## src/rtl/seq_pair_detect_cnt.sv

```systemverilog
// Two-pattern serial sequence detector with saturating per-pattern run counters,
// optional gap timeout and a registered threshold alarm.
module seq_pair_detect_cnt #(
    parameter int               PAT_W   = 3,
    parameter logic [PAT_W-1:0] PAT_A   = 3'b101,
    parameter logic [PAT_W-1:0] PAT_B   = 3'b100,
    parameter int               THRESH  = 2,
    parameter int               CNT_W   = 4,
    parameter bit               OVERLAP = 1'b1,
    parameter int               MAX_GAP = 0
) (
    input  logic             clk,
    input  logic             rst,
    input  logic             en,
    input  logic             x,
    output logic             hit_a,
    output logic             hit_b,
    output logic [CNT_W-1:0] cnt_a,
    output logic [CNT_W-1:0] cnt_b,
    output logic             z
);

    localparam int FILL_W = $clog2(PAT_W + 1);
    localparam int GAP_W  = (MAX_GAP > 0) ? $clog2(MAX_GAP + 1) : 1;

    localparam logic [FILL_W-1:0] FILL_FULL = FILL_W'(PAT_W);
    localparam logic [FILL_W-1:0] FILL_ARM  = FILL_W'(PAT_W - 1);
    localparam logic [GAP_W-1:0]  GAP_LAST  = GAP_W'((MAX_GAP > 0) ? MAX_GAP - 1 : 0);
    localparam logic [CNT_W-1:0]  CNT_MAX   = '1;
    localparam logic [CNT_W-1:0]  THR       = CNT_W'(THRESH);

    logic [PAT_W-1:0]  win_q, win_d;
    logic [FILL_W-1:0] fill_q, fill_d;
    logic [GAP_W-1:0]  gap_q, gap_d;
    logic [CNT_W-1:0]  cnt_a_q, cnt_a_d;
    logic [CNT_W-1:0]  cnt_b_q, cnt_b_d;
    logic              hit_a_q, hit_a_d;
    logic              hit_b_q, hit_b_d;
    logic              z_q, z_d;

    logic [PAT_W-1:0] next_win;
    logic             armed;
    logic             m_a;
    logic             m_b;

    // A match needs PAT_W bits accepted since reset (or since the last match when non-overlapping).
    assign next_win = {win_q[PAT_W-2:0], x};
    assign armed    = (fill_q >= FILL_ARM);
    assign m_a      = armed && (next_win == PAT_A);
    assign m_b      = armed && (next_win == PAT_B);

    always_comb begin
        win_d   = win_q;
        fill_d  = fill_q;
        gap_d   = gap_q;
        cnt_a_d = cnt_a_q;
        cnt_b_d = cnt_b_q;
        hit_a_d = 1'b0;
        hit_b_d = 1'b0;
        // NOTE: z is evaluated outside the enable so it keeps tracking the held counters.
        z_d     = (cnt_a_q >= THR) || (cnt_b_q >= THR);

        if (en) begin
            win_d   = next_win;
            hit_a_d = m_a;
            hit_b_d = m_b;
            if (fill_q != FILL_FULL) fill_d = fill_q + 1'b1;

            if (m_a || m_b) begin
                gap_d = '0;
                if (!OVERLAP) fill_d = '0;
                if (m_a && (cnt_a_q != CNT_MAX)) cnt_a_d = cnt_a_q + 1'b1;
                if (m_b && (cnt_b_q != CNT_MAX)) cnt_b_d = cnt_b_q + 1'b1;
                if (m_a && !m_b) cnt_b_d = '0;
                if (m_b && !m_a) cnt_a_d = '0;
            end else if (MAX_GAP > 0) begin
                if (gap_q == GAP_LAST) begin
                    gap_d   = '0;
                    cnt_a_d = '0;
                    cnt_b_d = '0;
                end else begin
                    gap_d = gap_q + 1'b1;
                end
            end
        end
    end

    always_ff @(posedge clk) begin
        if (rst) begin
            win_q   <= '0;
            fill_q  <= '0;
            gap_q   <= '0;
            cnt_a_q <= '0;
            cnt_b_q <= '0;
            hit_a_q <= 1'b0;
            hit_b_q <= 1'b0;
            z_q     <= 1'b0;
        end else begin
            win_q   <= win_d;
            fill_q  <= fill_d;
            gap_q   <= gap_d;
            cnt_a_q <= cnt_a_d;
            cnt_b_q <= cnt_b_d;
            hit_a_q <= hit_a_d;
            hit_b_q <= hit_b_d;
            z_q     <= z_d;
        end
    end

    assign hit_a = hit_a_q;
    assign hit_b = hit_b_q;
    assign cnt_a = cnt_a_q;
    assign cnt_b = cnt_b_q;
    assign z     = z_q;

endmodule

```

## config.mk

```make
export PLATFORM = asap7
export DESIGN_NAME = seq_pair_detect_cnt
export DESIGN_NICKNAME = d
export VERILOG_FILES = /design/src/rtl/seq_pair_detect_cnt.sv
export SDC_FILE = /design/constraint.sdc
export NUM_CORES = 1
export LEC_CHECK = 0
export BUFFER_PORTS_ARGS = -buffer_cell BUFx4_ASAP7_75t_R
export CORE_MARGIN = 0.5
export CORE_UTILIZATION = 58
export CORNER = BC
export CTS_CLUSTER_DIAMETER = 25
export DETAILED_ROUTE_END_ITERATION = 8
export PLACE_DENSITY = 0.85
export SLEW_MARGIN = 10
export SYNTH_ARGS = -nofsm -noshare
export SYNTH_HDL_FRONTEND = slang
export SYNTH_SLANG_ARGS = --single-unit
```

## constraint.sdc

```tcl
# times in ps, capacitances in fF
create_clock -name clk -period 340 [get_ports clk]
set_input_delay 17 -clock clk [delete_from_list [all_inputs] [get_ports clk]]
set_output_delay 17 -clock clk [all_outputs]
set_load 0.5 [all_outputs]
```

==> results.sh, run 1 <==
export IMPL_r2r_start="win_q[0]$_SDFFE_PP0P_"
export IMPL_pwr_share_comb_pct=8.2
export IMPL_ios=15
export IMPL_cts_tree="done"
export IMPL_die_h_um=5.236
export IMPL_finalWirelength_um=169
export IMPL_drv_slew=0
export IMPL_cap_violations=0
export IMPL_min_period_ps=156.9
export IMPL_antenna_cells=0
export IMPL_place_gp_congestion=0.5331
export IMPL_cpMaxStageDelayCell="DFFHQNx1"
export IMPL_max_slew_margin_pct=87.04
export IMPL_min_delay_start="rst"
export IMPL_path_buf_inv=1
export IMPL_ant_nets=0
export IMPL_ys_ff_latch=15
export IMPL_syn_area_um2=10.41
export IMPL_status="complete, no violations"
export IMPL_synthCells=83
export IMPL_avgSynthCellArea_um2=0.1254
export IMPL_min_path_type="primary input to register"
export IMPL_cts_max_level=1
export IMPL_hold_viol=0
export IMPL_clock_fmax_mhz=6375
export IMPL_critPathRequiredTime_ps=361
export IMPL_cts_clk_slew_worst_paths_ps=19
export IMPL_worst_ir_drop_vdd_v=0.001852
export IMPL_arrival_ps=178
export IMPL_p_per_area_nw_per_um2=8994
export IMPL_syn2layout_area_growth_pct=23.39
export IMPL_crit_start="win_q[0]$_SDFFE_PP0P_"
export IMPL_yosysSeqAreaShare_pct=42.02
export IMPL_routedWlPerCell_um=1.310
export IMPL_setup_violations_final=0
export IMPL_grt_max_degree=12
export IMPL_worstHoldPathCells=2
export IMPL_ys_warn_count=1
export IMPL_grt_setup_unrepaired="no"
export IMPL_final_cell_mix="INVx1 (15), DFFHQNx1 (15), BUFx4 (14)"
export IMPL_intPower_uw=87.54
export IMPL_p_leak_uw=0.007442
export IMPL_critical_path_depth=4
export IMPL_sequentialPowerShare_pct=60.2
export IMPL_reg2reg_depth=4
export IMPL_die_w_um=5.236
export IMPL_fp_dieArea_um2=27.42
export IMPL_fin_tns_setup_ps=0
export IMPL_num_rows=15
export IMPL_p_sw_share_pct=24.22
export IMPL_critPathMaxFanout=7
export IMPL_synthesis_nets=87
export IMPL_drc=0
export IMPL_numCtsBuffers=3
export IMPL_first_iter_violations=0
export IMPL_grt_overflow=0
export IMPL_drive_gt1_share_pct=30.30
export IMPL_dp_cells=125
export IMPL_grt_pass1_vias=698
export IMPL_ys_async_sr_fraction_pct=0
export IMPL_insertion_delay_ps=31
export IMPL_synth_distinct_cells=23
export IMPL_crit_chain="INVx2 > OR5x1 > OR3x1 > AOI21x1"
export IMPL_vias_per_cell=5.938
export IMPL_port_buffers=14
export IMPL_startpoint_type="register"
export IMPL_ys_flop_type="DFFHQNx1"
export IMPL_finalClockSkew_ps=2.197
export IMPL_end_kind="register"
export IMPL_power_switching_uw=27.98
export IMPL_worstMarginPinSlew_ps=41.46
export IMPL_clk_path_buf_depth=2
export IMPL_place_detailed_hpwl_um=130.5
export IMPL_clock_sinks=15
export IMPL_cts_setup_buffers=0
export IMPL_core_area_um2=16.84
export IMPL_grt_pass1_wl_um=285
export IMPL_crit_family="simple AND/OR/NAND/NOR gates"
export IMPL_cts_root_buf="BUFx2"
export IMPL_dr_pass1_iters=1
export IMPL_cts_resized=0
export IMPL_worstSetupPathType="register to register"
export IMPL_nets=104
export IMPL_start_util_pct=61.82
export IMPL_ctsHoldBuffers=0
export IMPL_cpPeakStageDelay_ps=54
export IMPL_pwr_share_clk_pct=31.6
export IMPL_grt_usage_pct=8.522
export IMPL_final_cells=129
export IMPL_fin_crit_sh_pct=46.13
export IMPL_num_vias=766
## cells in the mapped netlist, drive strengths merged (3+ instances only)
library cell,number,area share [%]
AND3,5,4.3
AND4,3,3.1
AO21,5,4.2
AOI21,3,3.4
DFFHQN,15,42
INV,18,8.1
NAND2,4,3.4
NOR2,5,4.2
OA211,4,4.5
OR3,6,5.0
OR4,3,2.9
## layout make-up
type / count / area (um2)
inverter: 18 / 0.8456
multi-input combinational: 48 / 5.030
fill: 83 / 3.995
clock buffer: 4 / 0.2916
timing repair buffer: 14 / 1.429
sequential: 15 / 4.374
tap: 30 / 0.8748
## worst paths after layout
path                                end  slack [ps]
setup / recovery  cnt_b[1]$_SDFFE_PP0P_         183
hold / removal    cnt_a[0]$_SDFFE_PP0P_           3
setup reg to reg  cnt_b[1]$_SDFFE_PP0P_         183
hold reg to reg   cnt_b[3]$_SDFFE_PP0P_          45
## power groups by stage
| stage | Clock [uW] | Combinational [uW] | Sequential [uW] |
|---|---|---|---|
| after floorplan | 0 | 7.42 | 71.9 |
| after global placement | 0 | 9.40 | 72.0 |
| after detailed placement | 0 | 9.45 | 72.1 |
| after CTS | 37.0 | 9.47 | 69.5 |
| after global routing | 38.4 | 9.94 | 69.6 |
| final | 36.5 | 9.51 | 69.6 |
## flip-flops by register name, indices dropped and copies added (netlist names)
register and count:
cnt_a 4, cnt_b 4, fill_q 2, win_q 2
hit_a 1, hit_b 1, z 1
## kinds of logic (layout without fill, tap and decap cells)
group,Yosys count,count (layout),synth area share [%]
and+or+nand+nor,30,30,26.89
buffers and inverters,20,36,9.664
AOI/OAI and AO/OA,18,18,21.43
DFF,15,15,42.02
## layer usage
layer | track usage, % | vias up | wire length, um
M1 | - | 319 | -
M2 | 17.81 | 395 | 63
M3 | 16.33 | 42 | 82
M4 | 3.286 | 10 | 16
M5 | 4.700 | 0 | 7
M6 | 0 | 0 | 0
M7 | 0 | - | 0
## stage by stage
step,area (um2),util (%),setup slack (ps),power [uW],hold WS [ps]
2_1_floorplan,10.41,-,192.7,79.30,25.62
3_3_place_gp,12.55,74.55,188.6,81.43,37.96
3_5_place_dp,12.55,74.55,186.4,81.54,38.03
4_1_cts,12.85,76.28,184.8,116.0,1.791
5_1_grt,12.85,76.28,180.7,117.9,1.347
6_report,12.85,76.28,183.1,115.5,2.731
Power figures use the tool's default switching activity.
==> run 2: changes to the inputs <==
- ABC_AREA: default -> 1
- CORE_ASPECT_RATIO: default -> 0.75
- CORE_UTILIZATION: 58 -> 56
- PLACE_DENSITY: 0.85 -> 0.8
- clock period: 340 -> 160 ps (I/O delays scaled with it)
==> run 2 against run 1 <==
Clock skew up 0.17 ps. Worst hold slack better by 0.58 ps. Non-clock buffer count up 8. Via count up 15%. Final area up 30%. Synthesized cell count up 24%. Setup slack worse by 170 ps. Register-to-register slack worse by 170 ps. Final cell count up 21%.
==> results.sh, run 2 <==
export IMPL_ys_ff_latch=15
export IMPL_worstMarginPinSlew_ps=54.59
export IMPL_numCtsBuffers=3
export IMPL_nets=131
export IMPL_place_detailed_hpwl_um=166
export IMPL_die_w_um=6.715
export IMPL_synthTopCellsByCount="AOI21x1 (15), DFFHQNx1 (15), INVx1 (11)"
export IMPL_grt_max_degree=10
export IMPL_insertion_delay_ps=32
export IMPL_place_gp_congestion=0.5045
export IMPL_yosysSeqAreaShare_pct=31.88
export IMPL_clock_sinks=15
export IMPL_final_cell_mix="AOI21x1 (15), DFFHQNx1 (15), BUFx4 (14)"
export IMPL_wl_m2_um=87
export IMPL_p_leak_uw=0.01064
export IMPL_min_period_ps=150.1
export IMPL_fp_dieArea_um2=35.50
export IMPL_dp_worst_setup_slack_ps=8.536
export IMPL_crit_chain="NOR2x2 > NAND2x2 > NOR2x2 > NAND2x1 > OAI21x1 > NOR2x2"
export IMPL_synth_top_cell_area_share_pct=31.88
export IMPL_drive_gt1_share_pct=39.68
export IMPL_clk_path_buf_depth=2
export IMPL_grt_overflow=0
export IMPL_synthCells=103
export IMPL_cts_tree="done"
export IMPL_arrival_ps=174
export IMPL_setup_ws_ps=9.898
export IMPL_critPathMaxFanout=6
export IMPL_finalClockSkew_ps=2.367
export IMPL_die_h_um=5.286
export IMPL_antenna_cells=0
export IMPL_cts_max_level=1
export IMPL_grt_usage_pct=8.213
export IMPL_fin_crit_sh_pct=93.81
export IMPL_cts_root_buf="BUFx2"
export IMPL_routedWlPerCell_um=1.288
export IMPL_end_kind="register"
export IMPL_core_area_um2=22.96
export IMPL_ant_nets=0
export IMPL_min_path_type="primary input to register"
export IMPL_dr_pass1_iters=2
export IMPL_cts_clk_slew_worst_paths_ps=20
export IMPL_drc=0
export IMPL_ys_async_sr_fraction_pct=0
export IMPL_setup_violations_final=0
export IMPL_ys_warn_count=1
export IMPL_vias_per_cell=5.635
export IMPL_min_delay_start="rst"
export IMPL_finalWirelength_um=201
export IMPL_route_m3_wl_um=94
export IMPL_dr_wl_m4_um=15
export IMPL_worst_r2r_endpoint="cnt_a[2]$_SDFFE_PP0P_"
export IMPL_first_iter_violations=24
export IMPL_min_to="cnt_b[1]$_SDFFE_PP0P_"
export IMPL_ys_flop_type="DFFHQNx1"
export IMPL_hold_viol=0
export IMPL_worstSetupPathType="register to register"
export IMPL_p_per_area_nw_per_um2=15500
export IMPL_r2r_start="fill_q[1]$_SDFFE_PP0P_"
export IMPL_max_slew_margin_pct=82.94
export IMPL_drv_slew=0
export IMPL_cpMaxStageDelayCell="DFFHQNx1"
export IMPL_hold_ws_ps=3.308
export IMPL_avgSynthCellArea_um2=0.1332
export IMPL_cap_violations=0
export IMPL_num_vias=879
export IMPL_cpPeakStageDelay_ps=56
export IMPL_syn_area_um2=13.72
export IMPL_ios=15
export IMPL_synthTopCellsByArea="DFFHQNx1 (32%), AOI21x1 (13%), NOR2x2 (9.6%), NAND2x1 (6.4%), OAI21x1 (5.1%)"
export IMPL_grt_pass1_vias=865
export IMPL_num_rows=15
export IMPL_startpoint_type="register"
export IMPL_syn2layout_area_growth_pct=21.25
export IMPL_clock_fmax_mhz=6662
export IMPL_reg2reg_depth=6
export IMPL_grt_setup_unrepaired="no"
export IMPL_status="complete, no violations"
export IMPL_yosys_area_top_type="DFFHQNx1"
export IMPL_rrSetupSlack_ps=10
export IMPL_start_util_pct=59.75
export IMPL_path_common_cell="NOR2x2"
export IMPL_synth_distinct_cells=23
export IMPL_critPathRequiredTime_ps=184
export IMPL_grt_pass1_wl_um=358
export IMPL_synthesis_nets=107
export IMPL_cts_setup_buffers=0
export IMPL_port_buffers=14
export IMPL_fin_tns_setup_ps=0
export IMPL_dr_max_layer_used="M5"
export IMPL_worstHoldPathCells=3
export IMPL_worst_ir_drop_vdd_v=0.007601
run 2: worst max-delay path by stage:
stage | slack (ps) | startpoint | cells after the start | to
after floorplan | 14 | fill_q[1]$_SDFFE_PP0P_ | 6 | cnt_a[2]$_SDFFE_PP0P_
after global placement | 12 | fill_q[1]$_SDFFE_PP0P_ | 6 | cnt_b[2]$_SDFFE_PP0P_
after detailed placement | 9 | fill_q[1]$_SDFFE_PP0P_ | 6 | cnt_a[2]$_SDFFE_PP0P_
after CTS | 11 | fill_q[1]$_SDFFE_PP0P_ | 6 | cnt_a[2]$_SDFFE_PP0P_
after global routing | 5 | fill_q[1]$_SDFFE_PP0P_ | 6 | cnt_a[2]$_SDFFE_PP0P_
final | 10 | fill_q[1]$_SDFFE_PP0P_ | 6 | cnt_a[2]$_SDFFE_PP0P_
run 2: layout make-up:
cell class | instances | area [um2]
Clock buffer | 4 | 0.2916
Fill cell | 129 | 6.328
Timing Repair Buffer | 22 | 2.100
Inverter | 16 | 0.8602
Tap cell | 30 | 0.8748
Multi-Input combinational cell | 69 | 8.136
Sequential cell | 15 | 4.374
run 2: what timing repair did:
action                                  in CTS  in global routing
endpoints found under the hold margin        7                  0
endpoints found under the setup margin       0                  0
resized for setup                            0                  0
hold buffers                                 2                  0
run 2: kinds of logic (layout without fill, tap and decap cells):
kind of cell / Yosys count / in the layout / synth area share, %
and+or+nand+nor: 38 / 38 / 33.48
AOI/OAI and AO/OA: 29 / 29 / 23.49
buffers and inverters: 19 / 42 / 8.820
DFF: 15 / 15 / 31.88
xor gates and xnor gates: 2 / 2 / 2.338
run 2: through the flow:
stage	cell area, um2	cells	power, uW	util [%]
final	16.64	156	257.9	72.44
after detailed placement	16.20	150	182.9	70.54
after floorplan	13.72	103	179.0	-
after global placement	16.20	150	182.6	70.54
after global routing	16.64	156	263.2	72.44
after CTS	16.64	156	258.3	72.44
run 2: metal layers:
metal / vias up / GRT usage [%]
M3: 29 / 14.78
M1: 374 / -
M4: 10 / 4.069
M7: - / 0
M6: 0 / 0
M2: 466 / 20.14
M5: 0 / 1.498
run 2: power breakdown:
part           switching, uW  internal, uW
clock network           46.2          33.4
registers               3.58           144
logic                   19.4          11.5
run 2: critical path, delay by kind of cell (launching register included):
| kind | cells | cell delay [ps] |
|---|---|---|
| AOI/OAI and AO/OA | 1 | 11 |
| DFF | 1 | 56 |
| and+or+nand+nor | 5 | 73 |
==> run 3: changes to the inputs <==
- BUFFER_PORTS_ARGS: -buffer_cell BUFx4_ASAP7_75t_R -> default
- CORE_UTILIZATION: 56 -> 60
- DONT_BUFFER_PORTS: default -> 1
- PLACE_DENSITY: 0.8 -> 0.79
==> run 3 against run 2 <==
Non-clock buffer count down 7. Worst hold slack lost 0.25 ps. Count of clock-buffer cells in the layout did not move. Final cell count is 4.5% lower. Routed wire length is 6.5% higher. Die area is 5.6% lower. Sequential cell count did not move. Largest power group unchanged. Utilization decreased by 0.50 points. First-iteration DRC count down 25%. Via count is 2.8% lower. Combinational power shrank 5%. Fmax down 2.6%.
==> results.sh, run 3 (same netlist as run 2, synthesis figures left out) <==
export IMPL_cts_setup_buffers=0
export IMPL_routedWlPerCell_um=1.436
export IMPL_die_w_um=6.521
export IMPL_sequentialPowerShare_pct=50.3
export IMPL_die_h_um=5.141
export IMPL_startpoint_type="register"
export IMPL_nets=124
export IMPL_clock_fmax_mhz=6486
export IMPL_cts_tree="done"
export IMPL_drive_gt1_share_pct=36.13
export IMPL_worstMarginPinSlew_ps=56.13
export IMPL_cpMaxStageDelayCell="DFFHQNx1"
export IMPL_grt_setup_unrepaired="no"
export IMPL_min_period_ps=154.2
export IMPL_finalPower_uw=293.2
export IMPL_fin_crit_sh_pct=96.36
export IMPL_cpPeakStageDelay_ps=55
export IMPL_grt_max_degree=10
export IMPL_clock_sinks=15
export IMPL_dr_pass1_iters=4
export IMPL_worstSetupPathType="register to register"
export IMPL_pwr_share_clk_pct=39.7
export IMPL_dp_worst_setup_slack_ps=10.03
export IMPL_worst_ir_drop_vdd_v=0.008554
export IMPL_grt_overflow=0
export IMPL_syn2layout_area_growth_pct=15.83
export IMPL_clk_path_buf_depth=2
export IMPL_setup_violations_final=0
export IMPL_cts_resized=0
export IMPL_max_slew_margin_pct=82.46
export IMPL_dp_cells=137
export IMPL_drv_slew=0
export IMPL_fp_dieArea_um2=33.52
export IMPL_cts_root_buf="BUFx2"
export IMPL_cap_violations=0
export IMPL_num_rows=15
export IMPL_port_buffers=0
export IMPL_min_path_type="primary input to register"
export IMPL_end_kind="register"
export IMPL_critPathMaxFanout=7
export IMPL_crit_chain="NOR2x2 > NAND3x2 > NOR2x2 > NAND2x1 > AOI21x1 > BUFx2"
export IMPL_ctsHoldBuffers=8
export IMPL_intPower_uw=221.4
export IMPL_power_switching_uw=71.74
export IMPL_final_cell_mix="AOI21x1 (15), DFFHQNx1 (15), INVx1 (11), BUFx2 (11), NAND2x1 (10)"
export IMPL_finalClockSkew_ps=2.455
export IMPL_place_detailed_hpwl_um=169.9
export IMPL_path_buf_inv=1
export IMPL_core_area_um2=22.09
export IMPL_first_iter_violations=18
export IMPL_hold_viol=0
export IMPL_numCtsBuffers=3
export IMPL_ant_nets=0
export IMPL_fin_tns_setup_ps=0
export IMPL_critPathRequiredTime_ps=193
export IMPL_vias_per_cell=5.732
export IMPL_grt_usage_pct=9.085
export IMPL_crit_family="simple AND/OR/NAND/NOR gates"
export IMPL_pwr_share_comb_pct=10.1
export IMPL_p_leak_uw=0.009905
export IMPL_cts_clk_slew_worst_paths_ps=20
export IMPL_antenna_cells=0
export IMPL_p_per_area_nw_per_um2=18450
export IMPL_ios=15
export IMPL_status="complete, no violations"
export IMPL_grt_pass1_wl_um=373
export IMPL_cts_max_level=1
export IMPL_drc=0
export IMPL_place_gp_congestion=0.4977
export IMPL_grt_pass1_vias=850
export IMPL_post_route_util_pct=71.95
export IMPL_final_cells=149
export IMPL_finalWirelength_um=214
export IMPL_path_common_cell="NOR2x2"
export IMPL_arrival_ps=188
export IMPL_p_sw_share_pct=24.47
export IMPL_insertion_delay_ps=33
export IMPL_start_util_pct=62.11
export IMPL_setup_ws_ps=5.826
export IMPL_num_vias=854
[run 3: per-stage QoR]
step | area, um2 | hold slack (ps)
floorplan | 13.72 | 20.50
global placement | 14.86 | 3.408
detailed placement | 14.86 | 3.372
CTS | 15.89 | 2.525
global route | 15.89 | 3.093
finish | 15.89 | 3.055
[run 3: tightest hold or removal path, cell delays in order]
cell and delay (ps):
NAND2x1 7, NOR2x1 15, OAI21x1 12, AOI21x1 7
[run 3: worst paths after layout]
path                                             start                      to  slack [ps]  cells past startpoint
worst min register to register  fill_q[0]$_SDFFE_PP0P_  fill_q[0]$_SDFFE_PP0P_          44                      2
worst max register to register  fill_q[1]$_SDFFE_PP0P_   cnt_a[0]$_SDFFE_PP0P_           6                      6
worst min-delay path                                 x   cnt_a[1]$_SDFFE_PP0P_           3                      4
worst max-delay path            fill_q[1]$_SDFFE_PP0P_   cnt_a[0]$_SDFFE_PP0P_           6                      6
[run 3: cell type report]
type / count / area (um2)
Timing Repair Buffer: 15 / 1.196
Inverter: 16 / 0.8602
Clock buffer: 4 / 0.4520
Tap cell: 30 / 0.8748
Multi-Input combinational cell: 69 / 8.136
Sequential cell: 15 / 4.374
Fill cell: 125 / 6.197
[run 3: power by group through the flow]
| stage | combinational, uW | clock, uW | sequential [uW] |
|---|---|---|---|
| floorplan | 24.9 | 0 | 154 |
| global placement | 21.2 | 0 | 153 |
| detailed placement | 21.4 | 0 | 153 |
| CTS | 29.5 | 117 | 147 |
| global route | 30.7 | 121 | 147 |
| finish | 29.5 | 116 | 147 |
[run 3: layer usage]
metal / routed length [um] / part of all wire (%) / vias up / global-route usage (%)
M4: 26 / 12 / 10 / 4.930
M5: 4 / 1.9 / 0 / 2.574
M2: 87 / 41 / 441 / 22.59
M6: 0 / 0 / 0 / 0
M7: 0 / 0 / - / 0
M1: - / - / 360 / -
M3: 95 / 44 / 43 / 15.06
